==> src/rtl/req_tracker_pkg.sv <==
// Shared constants and state encoding for the request tracker and its helpers.
package req_tracker_pkg;

  localparam int NCH   = 4;
  localparam int CNT_W = 8;
  localparam int SVC_W = 4;

  typedef enum logic [1:0] {
    IDLE,
    ARB,
    SERVICE
  } state_t;

endpackage

==> src/rtl/req_tracker_if.sv <==
// Request/grant/status bundle between the request tracker and its clients and arbiter.
interface req_tracker_if;
  import req_tracker_pkg::*;

  logic [NCH-1:0]       req_in;
  logic [NCH-1:0]       d;
  logic [NCH-1:0]       q;
  logic                 busy;
  logic [NCH-1:0]       active;
  logic [NCH-1:0]       done;
  logic [NCH*CNT_W-1:0] served_cnt;
  logic                 err;
  logic                 err_clr;

  modport master (
    output req_in, q, err_clr,
    input  d, busy, active, done, served_cnt, err
  );

  modport slave (
    input  req_in, q, err_clr,
    output d, busy, active, done, served_cnt, err
  );

endinterface

==> src/rtl/req_tracker_onehot_check.sv <==
// Combinational one-hot detector used to validate arbiter grants.
module onehot_check
  import req_tracker_pkg::*;
#(
  parameter int W = NCH
) (
  input  logic [W-1:0] vec,
  output logic         is_onehot
);

  // Clearing the lowest set bit leaves zero only when exactly one bit was set.
  assign is_onehot = (vec != '0) && ((vec & (vec - W'(1))) == '0);

endmodule

==> src/rtl/req_tracker.sv <==
// Tracks per-channel pending requests, validates arbiter grants, and times each service.
module req_tracker
  import req_tracker_pkg::*;
#(
  parameter int SERVICE_CYCLES = 2
) (
  input  logic          clk,
  input  logic          reset_n,
  req_tracker_if.slave  bus
);

  localparam logic [SVC_W-1:0] SVC_LOAD = SVC_W'(SERVICE_CYCLES - 1);

  state_t             state_reg;
  logic [NCH-1:0]     pending_reg;
  logic [NCH-1:0]     pending_next;
  logic [NCH-1:0]     active_reg;
  logic [NCH-1:0]     done_reg;
  logic               busy_reg;
  logic               err_reg;
  logic [SVC_W-1:0]   svc_cnt_reg;
  logic [CNT_W-1:0]   served_reg [NCH];
  logic               grant_onehot;
  logic               grant_valid;
  logic               finish;

  onehot_check #(.W(NCH)) u_grant_chk (
    .vec       (bus.q),
    .is_onehot (grant_onehot)
  );

  assign grant_valid = grant_onehot && ((bus.q & ~pending_reg) == '0);
  assign finish      = (state_reg == SERVICE) && (svc_cnt_reg == '0);

  // A fresh request on the finishing channel re-arms it after the clear.
  assign pending_next = (pending_reg & ~(finish ? active_reg : '0)) | bus.req_in;

  always_ff @(posedge clk) begin
    if (!reset_n) begin
      state_reg   <= IDLE;
      pending_reg <= '0;
      active_reg  <= '0;
      done_reg    <= '0;
      busy_reg    <= 1'b0;
      err_reg     <= 1'b0;
      svc_cnt_reg <= '0;
    end else begin
      pending_reg <= pending_next;
      done_reg    <= '0;
      if (bus.err_clr) begin
        err_reg <= 1'b0;
      end
      case (state_reg)
        IDLE: begin
          if (pending_reg != '0) begin
            state_reg <= ARB;
          end
        end
        ARB: begin
          if (grant_valid) begin
            active_reg  <= bus.q;
            svc_cnt_reg <= SVC_LOAD;
            busy_reg    <= 1'b1;
            state_reg   <= SERVICE;
          end else begin
            // Placed after the clear so a simultaneous new error keeps err set.
            err_reg <= 1'b1;
          end
        end
        SERVICE: begin
          if (finish) begin
            done_reg   <= active_reg;
            active_reg <= '0;
            busy_reg   <= 1'b0;
            state_reg  <= (pending_next != '0) ? ARB : IDLE;
          end else begin
            svc_cnt_reg <= svc_cnt_reg - 1'b1;
          end
        end
        default: begin
          state_reg <= IDLE;
        end
      endcase
    end
  end

  genvar gi;
  generate
    for (gi = 0; gi < NCH; gi++) begin : g_served
      always_ff @(posedge clk) begin
        if (!reset_n) begin
          served_reg[gi] <= '0;
        end else if (finish && active_reg[gi]) begin
          served_reg[gi] <= served_reg[gi] + 1'b1;
        end
      end
      assign bus.served_cnt[gi*CNT_W +: CNT_W] = served_reg[gi];
    end
  endgenerate

  assign bus.d      = pending_reg;
  assign bus.active = active_reg;
  assign bus.done   = done_reg;
  assign bus.busy   = busy_reg;
  assign bus.err    = err_reg;

endmodule

==> src/flat_wrapper.sv <==
// flat-port wrapper written by rule: the top's interface ports become plain ports
module req_tracker_flat import req_tracker_pkg::*;
#(
  parameter int SERVICE_CYCLES = 2
)
  (clk, reset_n, bus_req_in, bus_q, bus_err_clr, bus_d, bus_busy, bus_active, bus_done, bus_served_cnt, bus_err);
  req_tracker_if bus_i ();
  input  logic clk;
  input  logic reset_n;
  input wire logic [$bits(bus_i.req_in)-1:0] bus_req_in;
  input wire logic [$bits(bus_i.q)-1:0] bus_q;
  input wire logic [$bits(bus_i.err_clr)-1:0] bus_err_clr;
  output wire logic [$bits(bus_i.d)-1:0] bus_d;
  output wire logic [$bits(bus_i.busy)-1:0] bus_busy;
  output wire logic [$bits(bus_i.active)-1:0] bus_active;
  output wire logic [$bits(bus_i.done)-1:0] bus_done;
  output wire logic [$bits(bus_i.served_cnt)-1:0] bus_served_cnt;
  output wire logic [$bits(bus_i.err)-1:0] bus_err;
  assign bus_i.req_in = bus_req_in;
  assign bus_i.q = bus_q;
  assign bus_i.err_clr = bus_err_clr;
  assign bus_d = bus_i.d;
  assign bus_busy = bus_i.busy;
  assign bus_active = bus_i.active;
  assign bus_done = bus_i.done;
  assign bus_served_cnt = bus_i.served_cnt;
  assign bus_err = bus_i.err;
  req_tracker #(.SERVICE_CYCLES(SERVICE_CYCLES)) u_core (.clk(clk), .reset_n(reset_n), .bus(bus_i));
endmodule
==> config.mk <==
export PLATFORM = asap7
export DESIGN_NAME = req_tracker_flat
export DESIGN_NICKNAME = d
export VERILOG_FILES = /design/src/rtl/req_tracker_pkg.sv /design/src/rtl/req_tracker_if.sv /design/src/rtl/req_tracker_onehot_check.sv /design/src/rtl/req_tracker.sv /design/src/flat_wrapper.sv
export SDC_FILE = /design/constraint.sdc
export NUM_CORES = 1
export LEC_CHECK = 0
export BUFFER_PORTS_ARGS = -buffer_cell BUFx2_ASAP7_75t_R
export CAP_MARGIN = 20
export CORE_UTILIZATION = 50
export CORNER = BC
export CTS_CLUSTER_SIZE = 10
export DETAILED_ROUTE_END_ITERATION = 12
export GPL_ROUTABILITY_DRIVEN = 0
export PLACE_DENSITY = 0.85
export RECOVER_POWER = 100
export SLEW_MARGIN = 0
export SYNTH_ARGS = -nofsm -noshare
export SYNTH_HDL_FRONTEND = slang
export SYNTH_SLANG_ARGS = --single-unit
==> constraint.sdc <==
# times in ps, capacitances in fF
create_clock -name clk -period 223 [get_ports clk]
set_clock_uncertainty 10 [all_clocks]
set_input_delay 33.45 -clock clk [delete_from_list [all_inputs] [get_ports clk]]
set_output_delay 33.45 -clock clk [all_outputs]
set_load 2 [all_outputs]
# Yosys cells after proc, flatten, opt, wreduce, memory -nomap -nowiden
# Memories as Yosys holds them, arrays and structs flattened.
# Cells that the tools add are included.
# word_totals
ram_bits,32
word_cells,84
out_inout_bits,46
mem_count,1
reg_bits,20
inputBits,11
# memory_table
name,depth,word_bits,rd,rd_clocked_by_memory_dff,write_ports,line,source
u_core.served_reg,4,8,4,0,4,req_tracker.sv:22,logic [CNT_W-1:0] served_reg [NCH];
# op_classes
n_bitwise,10
n_eq_ne,6
n_reduce_logical,19
muxes,35
add_sub_neg,6
# op_table
cell,n
$add 8x1->8 const B,4
$mux 8,4
$mux 4,5
$mux 1,19
$pmux 4 s2,2
$and 4x4->4,3
$logic_not 4->1,3
$reduce_bool 4->1,3
$reduce_and 3->1,3
$not 4->4,2
$sub 4x1->4 const B,2
$logic_and 1x1->1,7
$mux 2,3
$ne 2x1->1 const B,3
$pmux 2 s3,1
$or 1x1->1,4
$or 4x4->4,1
$eq 2x1->1 const B,1
$eq 2x2->1 const B,1
$logic_not 2->1,1
$ne 2x2->1 const B,1
$pmux 1 s2,1
$reduce_and 2->1,1
$reduce_bool 2->1,1

# Logic depth before layout (Yosys ltp)
# Gate-level depths: netlist of the first run.
# depth
word_depth,10
depth_mapped,7
depth_no_buf,5

# Cells and area by module
# From an unflattened synthesis of the first run, not the netlist that was laid out.
# unflattened
cells_unflattened,308
area_unflattened_um2,38.054
# by_module_without_submodules
mod,area_each_um2,cells_per_inst,n_inst,seq_area_each_um2
req_tracker,37.310,301,1,15.163
onehot_check,0.744,7,1,0.000

# Least setup slack after synthesis of the first run
# No wires, ideal clock.
# synth_path
path_kind,reg-to-reg
from,register u_core.svc_cnt_reg[1]
to,memory u_core.served_reg[0][7]
t_arrival_ps,190.8
n_path_buf,1
setup_slack_ps,7.0
path_stages_with_launch,7
setup_time_ps,15.2
period_less_slack_ps,216.0
required_ps,197.8
path_cell_list,DFFHQNx1 -> NAND3x2 -> OR5x1 -> BUFx3 -> OR5x1 -> OAI21x1 -> AND3x2
# synth_rtl
element,line,source
start: declaration,req_tracker.sv:21,logic [SVC_W-1:0] svc_cnt_reg;
start signal: assignment,req_tracker.sv:77,svc_cnt_reg <= svc_cnt_reg - 1'b1;
end: declaration,req_tracker.sv:22,

==> results.cfg, run 1 <==
[die]
fp.dieH_um = 10.47
rows = 31
core-area_um2 = 70.51
start_util_pct = 50.87
die_x_um = 10.47
io_pins = 57
die_area_um2 = 109.6

[route]
drt_iter0_markers = 53
drc = 0
via_per_inst = 6.141
wl_um = 645
drt_pre_antenna_iters = 2
ant_nets = 0
vias = 2573
wl_per_cell_um = 1.539

[cells_and_area]
drive_above_1_share_pct = 39.50
antenna_cells = 0
area_delta_synth_final_pct = 19.27
nNetsFinal = 367
largest_reg_flops = 32

[global_routing]
grt_first_pass_wirelength_um = 1072
grt.overflow.total = 0
grt_pass1_vias = 2445
grt_use_total_pct = 7.374
grt_max_degree = 25

[synth]
ys_seq_area_share_pct = 42.28
yosys-top-cells-area = DFFHQNx1 42%, INVx1 7.2%, AND3x1 6.8%
synth_top_area_cell = DFFHQNx1
synth-seq-cells = 52
synth_flop_cell = DFFHQNx1
synthTopCellsByCount = 59 x INVx1, 52 x DFFHQNx1, 28 x AND3x1
postSynthAreaPerCell_um2 = 0.1228
syn-cell-area_um2 = 35.87
synth_fp_nets = 303
ys_types = 33
synth_top_cell_area_share_pct = 42.28
yosys_warnings = 1
async_flop_share_pct = 0
yosysMostFrequentCell = INVx1
synth_cells = 292

[power]
power.density_nw_per_um2 = 14900
sequentialPowerShare_pct = 56.4
p_switching_mw = 0.1583
clkPwrFrac_pct = 35.1
swShare_pct = 24.84
p_comb_share_pct = 8.5
leakage_nw = 27.89
p_int_mw = 0.4790
vdd_drop_max_uv = 4536

[placement]
portBuffers = 56
place.detailed.hpwl_um = 512.9

[clocking]
postCtsHoldBufs = 1
ctsHtreeMaxLevel = 2
clkSlewWorstSetupHoldPaths_ps = 38
max-clock-path-buffers = 2
cts.sinks = 52
post-cts-setup-buffer-count = 0
cts_buffers = 5
cts_tree = built
ctsRootBufferMaster = BUFx2
clk_latency_ps = 44
cts_resized = 0

[status]
status = finished, final reports clean

[worst_setup_path]
crit_family = simple AND/OR/NAND/NOR gates
path_max_fanout = 8
slowest_delay_ps = 53
path_class = flip-flop to flip-flop
critPathArrivalTime_ps = 240
cp.buffers_inverters = 0
worstPathRequired_ps = 249
start_kind = flip-flop
cp_slowest_cell = DFFHQNx1
end_kind = flip-flop
path_cells = NAND3x2 > OR5x1 > OR4x1 > XNOR2x2 > AND2x2

[sta]
slew_headroom_pct = 80.07
tns_ps = 0
setup_viol = 0
hold_viol_final = 0
holdWs_ps = 3.962
min_period_over_period_pct = 96.18
drv_slew = 0
fin_crit_ps = 214.5
rsz0062_at_grt = no
timing.fmax_ghz = 4.662
max_slew.worst_pin.slew_ps = 63.77

[job]
max_cap_viol_count = 0

[worst_hold_path]
hp-class = input port to flip-flop
[worst paths after layout]
check                                     startpoint                                endpoint  slack [ps]  cells past startpoint
hold / removal                         bus_req_in[0]              u_core.bus.d[0]$_SDFF_PN0_           4                      3
hold reg to reg   u_core.svc_cnt_reg[3]$_SDFFE_PN0P_      u_core.svc_cnt_reg[2]$_SDFFE_PN0P_          35                      2
setup / recovery  u_core.svc_cnt_reg[1]$_SDFFE_PN0P_  u_core.served_reg[0][14]$_SDFFCE_PN0P_           9                      5
setup reg to reg  u_core.svc_cnt_reg[1]$_SDFFE_PN0P_  u_core.served_reg[0][14]$_SDFFCE_PN0P_           9                      5
[layout make-up]
class | count | area [um2]
Clock inverter | 2 | 0.1895
Clock buffer | 6 | 0.8019
Inverter | 59 | 2.581
Multi-Input combinational cell | 170 | 17.15
Sequential cell | 52 | 15.16
Fill cell | 379 | 27.73
Timing Repair Buffer | 68 | 5.088
Tap cell | 62 | 1.808
[stage by stage]
| step | utilization, % | cell area, um2 | total power [mW] | setup slack [ps] | cells |
|---|---|---|---|---|---|
| finish | 60.67 | 42.78 | 0.6374 | 8.515 | 419 |
| global route | 60.67 | 42.78 | 0.6499 | 1.068 | 419 |
| CTS | 60.79 | 42.87 | 0.6367 | 8.229 | 419 |
| detailed placement | 59.28 | 41.80 | 0.4264 | 9.183 | 410 |
| global placement | 59.28 | 41.80 | 0.4258 | 11.41 | 410 |
| floorplan | - | 35.87 | 0.4122 | 6.996 | 292 |
[worst reg2reg max path, stage by stage (launching register included)]
cell      delay [ps]
DFFHQNx1          53
NAND3x2           15
OR5x1             52
OR4x1             39
XNOR2x2           23
AND2x2            14
[cell families (layout without fill, tap and decap cells)]
family,after synthesis,after routing,synth area share [%]
flip-flops,52,52,42.28
buffers and inverters,70,135,9.919
AND/OR/NAND/NOR,125,125,32.48
AO/OA/AOI/OAI,37,37,11.75
XOR/XNOR,8,8,3.577
[cell usage in the layout, fill, tap and decap left out, types with 7 or more instances in the layout]
cell	n
AO21x1	9
OR3x1	18
BUFx2	68
AND3x1	28
XNOR2x2	8
AND2x2	20
NAND2x1	18
OA211x2	7
DFFHQNx1	52
INVx1	59
OAI21x1	8
OR2x2	16
[per-layer routing]
layer  global-route usage (%)  up-vias  wire [um]
M1                          -     1073          -
M2                      16.13     1309        243
M3                      14.24      157        302
M4                      2.939       34         68
M5                      2.830        0         30
M6                          0        0          0
M7                          0        -          0
[power by group through the flow]
stage	Combinational, mW	Clock [mW]	Sequential, mW
2_1_floorplan	0.0399	0	0.372
3_3_place_gp	0.0529	0	0.373
3_5_place_dp	0.0534	0	0.373
4_1_cts	0.0540	0.223	0.360
5_1_grt	0.0566	0.233	0.360
6_report	0.0539	0.224	0.360
No activity file was read; power rests on OpenSTA's default activity.
==> run 2: changes to the inputs <==
--- a/config.mk
+++ b/config.mk
@@ -10,5 +10,4 @@
 export CORE_UTILIZATION = 50
 export CORNER = BC
-export CTS_CLUSTER_SIZE = 10
 export DETAILED_ROUTE_END_ITERATION = 12
 export GPL_ROUTABILITY_DRIVEN = 0
==> constraint.sdc (replaced) <==
# times in ps, capacitances in fF
create_clock -name clk -period 223 [get_ports clk]
set_clock_uncertainty 10 [all_clocks]
set_input_delay 22.3 -clock clk [delete_from_list [all_inputs] [get_ports clk]]
set_output_delay 22.3 -clock clk [all_outputs]
set_load 2 [all_outputs]
==> run 2 against run 1 <==
Against the previous run:
- first-iteration DRC count is 11% higher
- power up 0.39%
- combinational power rose by 4.3%
- critical path type unchanged
- largest cell class unchanged
- critical endpoint unchanged
==> results.cfg, run 2 (same netlist as run 1, synthesis figures left out) <==
[status]
status = finished, final reports clean

[cells_and_area]
largest_reg_flops = 32
drive_above_1_share_pct = 40.50
nNetsFinal = 373
area_delta_synth_final_pct = 20.49
final_area_um2 = 43.22
final_common_cell = BUFx2
layout_common_cells = 74 x BUFx2, 59 x INVx1, 52 x DFFHQNx1
antenna_cells = 0

[global_routing]
grt_max_degree = 25
grt_pass1_vias = 2473
grt_use_total_pct = 7.439
grt_first_pass_wirelength_um = 1082
grt.overflow.total = 0

[die]
die_x_um = 10.47
start_util_pct = 50.87
fp.dieH_um = 10.47
io_pins = 57
rows = 31
core-area_um2 = 70.51
die_area_um2 = 109.6

[route]
drt_iter0_markers = 59
via_per_inst = 6.139
ant_nets = 0
wl_um = 654
wl_per_cell_um = 1.539
drt_pre_antenna_iters = 2
drc = 0
vias = 2609

[worst_setup_path]
start_kind = flip-flop
end_kind = flip-flop
path_class = flip-flop to flip-flop
critPathArrivalTime_ps = 241
startpoint = u_core.svc_cnt_reg[0]$_SDFFE_PN0P_
r2r-end = u_core.served_reg[0][14]$_SDFFCE_PN0P_
cp-endpoint = u_core.served_reg[0][14]$_SDFFCE_PN0P_
path_max_fanout = 8
worstPathRequired_ps = 249
reg2reg_depth = 5
r2r_start = u_core.svc_cnt_reg[0]$_SDFFE_PN0P_
reg2reg_slack_ps = 8

[placement]
portBuffers = 56
place.detailed.hpwl_um = 512.9
dpl_cell_area_um2 = 41.80

[clocking]
clkSlewWorstSetupHoldPaths_ps = 37
max-clock-path-buffers = 2
cts_buffers = 5
cts.sinks = 52
postCtsHoldBufs = 7
post-cts-setup-buffer-count = 0
cts_resized = 0
ctsRootBufferMaster = BUFx2
clk_latency_ps = 45
ctsHtreeMaxLevel = 2
cts_tree = built

[sta]
hold_viol_final = 0
min_period_over_period_pct = 96.48
tns_ps = 0
timing.fmax_ghz = 4.648
max_slew.worst_pin.slew_ps = 63.64
slew_headroom_pct = 80.11
rsz0062_at_grt = no
drv_slew = 0
fin_crit_ps = 215.1
setup_viol = 0

[power]
power.density_nw_per_um2 = 14810
leakage_nw = 28.15
vdd_drop_max_uv = 4524

[worst_hold_path]
hold_depth = 4
hp-class = input port to flip-flop

[job]
max_cap_viol_count = 0
==> run 2: changes by cell type in the layout (fill, tap and decap cells not counted), sizes merged <==
cell	previous run	this run
BUF	74	80
==> run 2: cell type report <==
cell class              count  area (um2)
fillers                   372       27.29
inverters                  59       2.581
clock buffers               6      0.8019
flip-flops and latches     52       15.16
multi-input cells         170       17.15
clock inverters             2      0.1895
repair buffers             74       5.526
well taps                  62       1.808
==> run 2: stage by stage <==
stage	hold WS [ps]	total power [mW]	util (%)	setup slack (ps)	cells
3_3_place_gp	32.81	0.4258	59.28	11.41	410
4_1_cts	4.119	0.6389	61.41	8.229	425
2_1_floorplan	20.92	0.4122	-	6.996	292
3_5_place_dp	32.64	0.4264	59.28	9.183	410
6_report	3.622	0.6399	61.29	7.859	425
5_1_grt	3.832	0.6523	61.29	1.068	425
==> run 2: how the worst min path moves through the flow <==
stage | from | to | slack [ps]
2_1_floorplan | bus_err_clr | u_core.bus.err$_SDFF_PN0_ | 21
3_3_place_gp | bus_err_clr | u_core.bus.err$_SDFF_PN0_ | 33
3_5_place_dp | bus_err_clr | u_core.bus.err$_SDFF_PN0_ | 33
4_1_cts | bus_req_in[0] | u_core.bus.d[0]$_SDFF_PN0_ | 4
5_1_grt | bus_req_in[0] | u_core.bus.d[0]$_SDFF_PN0_ | 4
6_report | bus_req_in[0] | u_core.bus.d[0]$_SDFF_PN0_ | 4
==> run 2: worst max-delay path, stage by stage (launching register included) <==
cell	delay, ps
DFFHQNx1	53
NAND3x2	15
OR5x1	52
OR4x1	38
XNOR2x2	23
AND2x2	14
==> run 2: layer usage <==
layer / routed length, um / global-route usage, % / part of all wire (%) / vias up
M7: 0 / 0 / 0 / -
M6: 0 / 0 / 0 / 0
M5: 31 / 2.830 / 4.7 / 0
M4: 65 / 2.829 / 9.9 / 36
M3: 309 / 14.52 / 47 / 140
M2: 248 / 16.23 / 38 / 1347
M1: - / - / - / 1086
==> run 2: where the power goes <==
group	internal (mW)	total (mW)	leakage, nW	switching [mW]
Combinational	0.0263	0.0562	18.8	0.0299
Clock	0.0986	0.224	0.821	0.125
Sequential	0.356	0.360	8.54	0.00377
==> run 3: changes to the inputs <==
Settings changed: ABC_AREA set to 1, CORE_UTILIZATION 50 to 51.
==> run 3 against run 2 <==
Against the previous run:
- setup slack better by 12 ps
- synthesized area is 8.3% higher
- utilization is 0.10 points higher
- sequential share of layout area decreased by 2.2 points
- synthesized cell count grew 3.1%
- critical path type unchanged
- largest power group unchanged
- combinational power rose by 120%
==> results.cfg, run 3 <==
[status]
status = finished, final reports clean

[worst_setup_path]
r2r_start = u_core.svc_cnt_reg[0]$_SDFFE_PN0P_
slowest_delay_ps = 54
r2r-end = u_core.served_reg[0][10]$_SDFFCE_PN0P_
end_kind = flip-flop
start_kind = flip-flop
critPathArrivalTime_ps = 228
reg2reg_depth = 6
reg2reg_slack_ps = 20
path_cells = NAND2x2 > NOR2x2 > NAND2x1 > NOR2x1 > NOR2x1 > AO22x1
cp.buffers_inverters = 0
worstPathRequired_ps = 248
path_class = flip-flop to flip-flop
cp_slowest_cell = DFFHQNx1
path_max_fanout = 7
cp_common_cell = NOR2x1
crit_family = simple AND/OR/NAND/NOR gates

[power]
power.density_nw_per_um2 = 14440
vdd_drop_max_uv = 3728
p_switching_mw = 0.2010
swShare_pct = 30.18
p_int_mw = 0.4650
p_comb_share_pct = 18.7
leakage_nw = 28.01
clkPwrFrac_pct = 25.2
finalPower_mw = 0.6660
sequentialPowerShare_pct = 56.2

[synth]
ys_seq_area_share_pct = 39.02
postSynthAreaPerCell_um2 = 0.1291
synth_top_cell_area_share_pct = 39.02
synth_cells = 301
synth_fp_nets = 312
synth_flop_cell = DFFHQNx1
yosysMostFrequentCell = INVx1
syn-cell-area_um2 = 38.86
synth_top_area_cell = DFFHQNx1
ys_types = 25
synthTopCellsByCount = 53 x INVx1, 52 x DFFHQNx1, 25 x NAND2x1, 25 x NOR2x1, 18 x AOI21x1
yosys-top-cells-area = DFFHQNx1 39%, INVx1 6.0%, XOR2x2 5.8%
async_flop_share_pct = 0
yosys_warnings = 1
synth-seq-cells = 52

[die]
die_area_um2 = 115.1
core-area_um2 = 75.12
start_util_pct = 51.73
die_x_um = 10.73
io_pins = 57
rows = 32
fp.dieH_um = 10.73

[cells_and_area]
drive_above_1_share_pct = 32.54
final_common_cell = BUFx2
largest_reg_flops = 32
area_delta_synth_final_pct = 18.69
nNetsFinal = 388
layout_common_cells = 76 x BUFx2, 58 x INVx1, 52 x DFFHQNx1
antenna_cells = 0
final_util_pct = 61.39

[route]
wl_per_cell_um = 1.518
drt_pre_antenna_iters = 2
ant_nets = 0
drt_iter0_markers = 72
wl_um = 671
via_per_inst = 6.170
drc = 0
vias = 2727

[clocking]
cts_buffers = 5
clk_latency_ps = 43
max-clock-path-buffers = 2
ctsHtreeMaxLevel = 2
clkSlewWorstSetupHoldPaths_ps = 34
cts.sinks = 52
cts_tree = built
ctsRootBufferMaster = BUFx2

[placement]
post-place-ws_ps = 24.65
place.detailed.hpwl_um = 532.3
portBuffers = 56

[global_routing]
grt_first_pass_wirelength_um = 1089
grt.overflow.total = 0
grt_max_degree = 17
grt_use_total_pct = 7.307
grt_pass1_vias = 2608

[worst_hold_path]
hold_depth = 4
hp-class = input port to flip-flop
hp-start = bus_q[3]
min_to = u_core.bus.active[3]$_SDFFE_PN0P_

[sta]
max_slew.worst_pin.slew_ps = 74.87
setup_viol = 0
hold_viol_final = 0
setup_ws_ps = 19.69
slew_headroom_pct = 76.60
min_period_over_period_pct = 91.17
drv_slew = 0
fin_crit_ps = 203.3
tns_ps = 0
rsz0062_at_grt = no
timing.fmax_ghz = 4.919

[job]
max_cap_viol_count = 0
==> run 3: what timing repair did <==
action                                 4_1_cts  5_1_grt
gates resized for setup                      0        0
endpoints found under the hold margin       10        0
setup buffers                                0        0
hold buffers                                13        0
==> run 3: worst max path at each step <==
| stage | startpoint | end | slack (ps) | cells past startpoint |
|---|---|---|---|---|
| finish | u_core.svc_cnt_reg[0]$_SDFFE_PN0P_ | u_core.served_reg[0][10]$_SDFFCE_PN0P_ | 20 | 6 |
| global route | u_core.bus.d[2]$_SDFF_PN0_ | u_core.svc_cnt_reg[3]$_SDFFE_PN0P_ | 13 | 8 |
| CTS | u_core.svc_cnt_reg[0]$_SDFFE_PN0P_ | u_core.served_reg[0][10]$_SDFFCE_PN0P_ | 23 | 6 |
| detailed placement | u_core.svc_cnt_reg[0]$_SDFFE_PN0P_ | u_core.served_reg[0][13]$_SDFFCE_PN0P_ | 25 | 6 |
| global placement | u_core.svc_cnt_reg[0]$_SDFFE_PN0P_ | u_core.served_reg[0][10]$_SDFFCE_PN0P_ | 29 | 6 |
| floorplan | u_core.svc_cnt_reg[0]$_SDFFE_PN0P_ | u_core.state_reg[0]$_SDFFE_PN0P_ | 38 | 7 |
==> run 3: cells by family after synthesis <==
| group | after synthesis | synth area share (%) |
|---|---|---|
| simple gates | 105 | 28.29 |
| compound gates | 65 | 18.61 |
| buf+inv | 65 | 8.293 |
| flops | 52 | 39.02 |
| xor+xnor | 14 | 5.779 |
==> run 3: per-stage QoR <==
stage | cells | area (um2) | hold slack [ps]
6_report | 442 | 46.12 | 2.923
5_1_grt | 442 | 46.12 | 1.504
3_3_place_gp | 421 | 44.78 | 28.51
2_1_floorplan | 301 | 38.86 | 14.11
4_1_cts | 442 | 46.39 | 1.474
3_5_place_dp | 421 | 44.78 | 28.06
==> run 3: power groups by stage <==
stage	Combinational, mW	Sequential [mW]	Clock (mW)
finish	0.124	0.374	0.168
detailed placement	0.123	0.388	0
global route	0.130	0.375	0.178
global placement	0.122	0.388	0
floorplan	0.0997	0.387	0
CTS	0.128	0.374	0.170
==> run 3: tightest hold or removal path: cells and delay by family <==
family	cells	cell delay [ps]
AO/OA/AOI/OAI	1	8
buffers and inverters	2	27
AND/OR/NAND/NOR	1	12
==> run 3: layer usage <==
layer	global-route usage (%)	vias up	share of wire, %	wire length, um
M7	0	-	0	0
M6	0	0	0	0
M5	2.907	0	5.1	34
M4	2.009	42	6.6	44
M3	15.04	114	49	332
M2	15.73	1444	39	260
M1	-	1127	-	-
==> run 3: cell type report <==
class	count	area (um2)
flip-flops and latches	52	15.16
multi-input cells	184	20.35
clock buffers	7	0.5978
clock inverters	1	0.07290
fillers	387	29.00
repair buffers	73	5.351
well taps	64	1.866
inverters	61	2.712
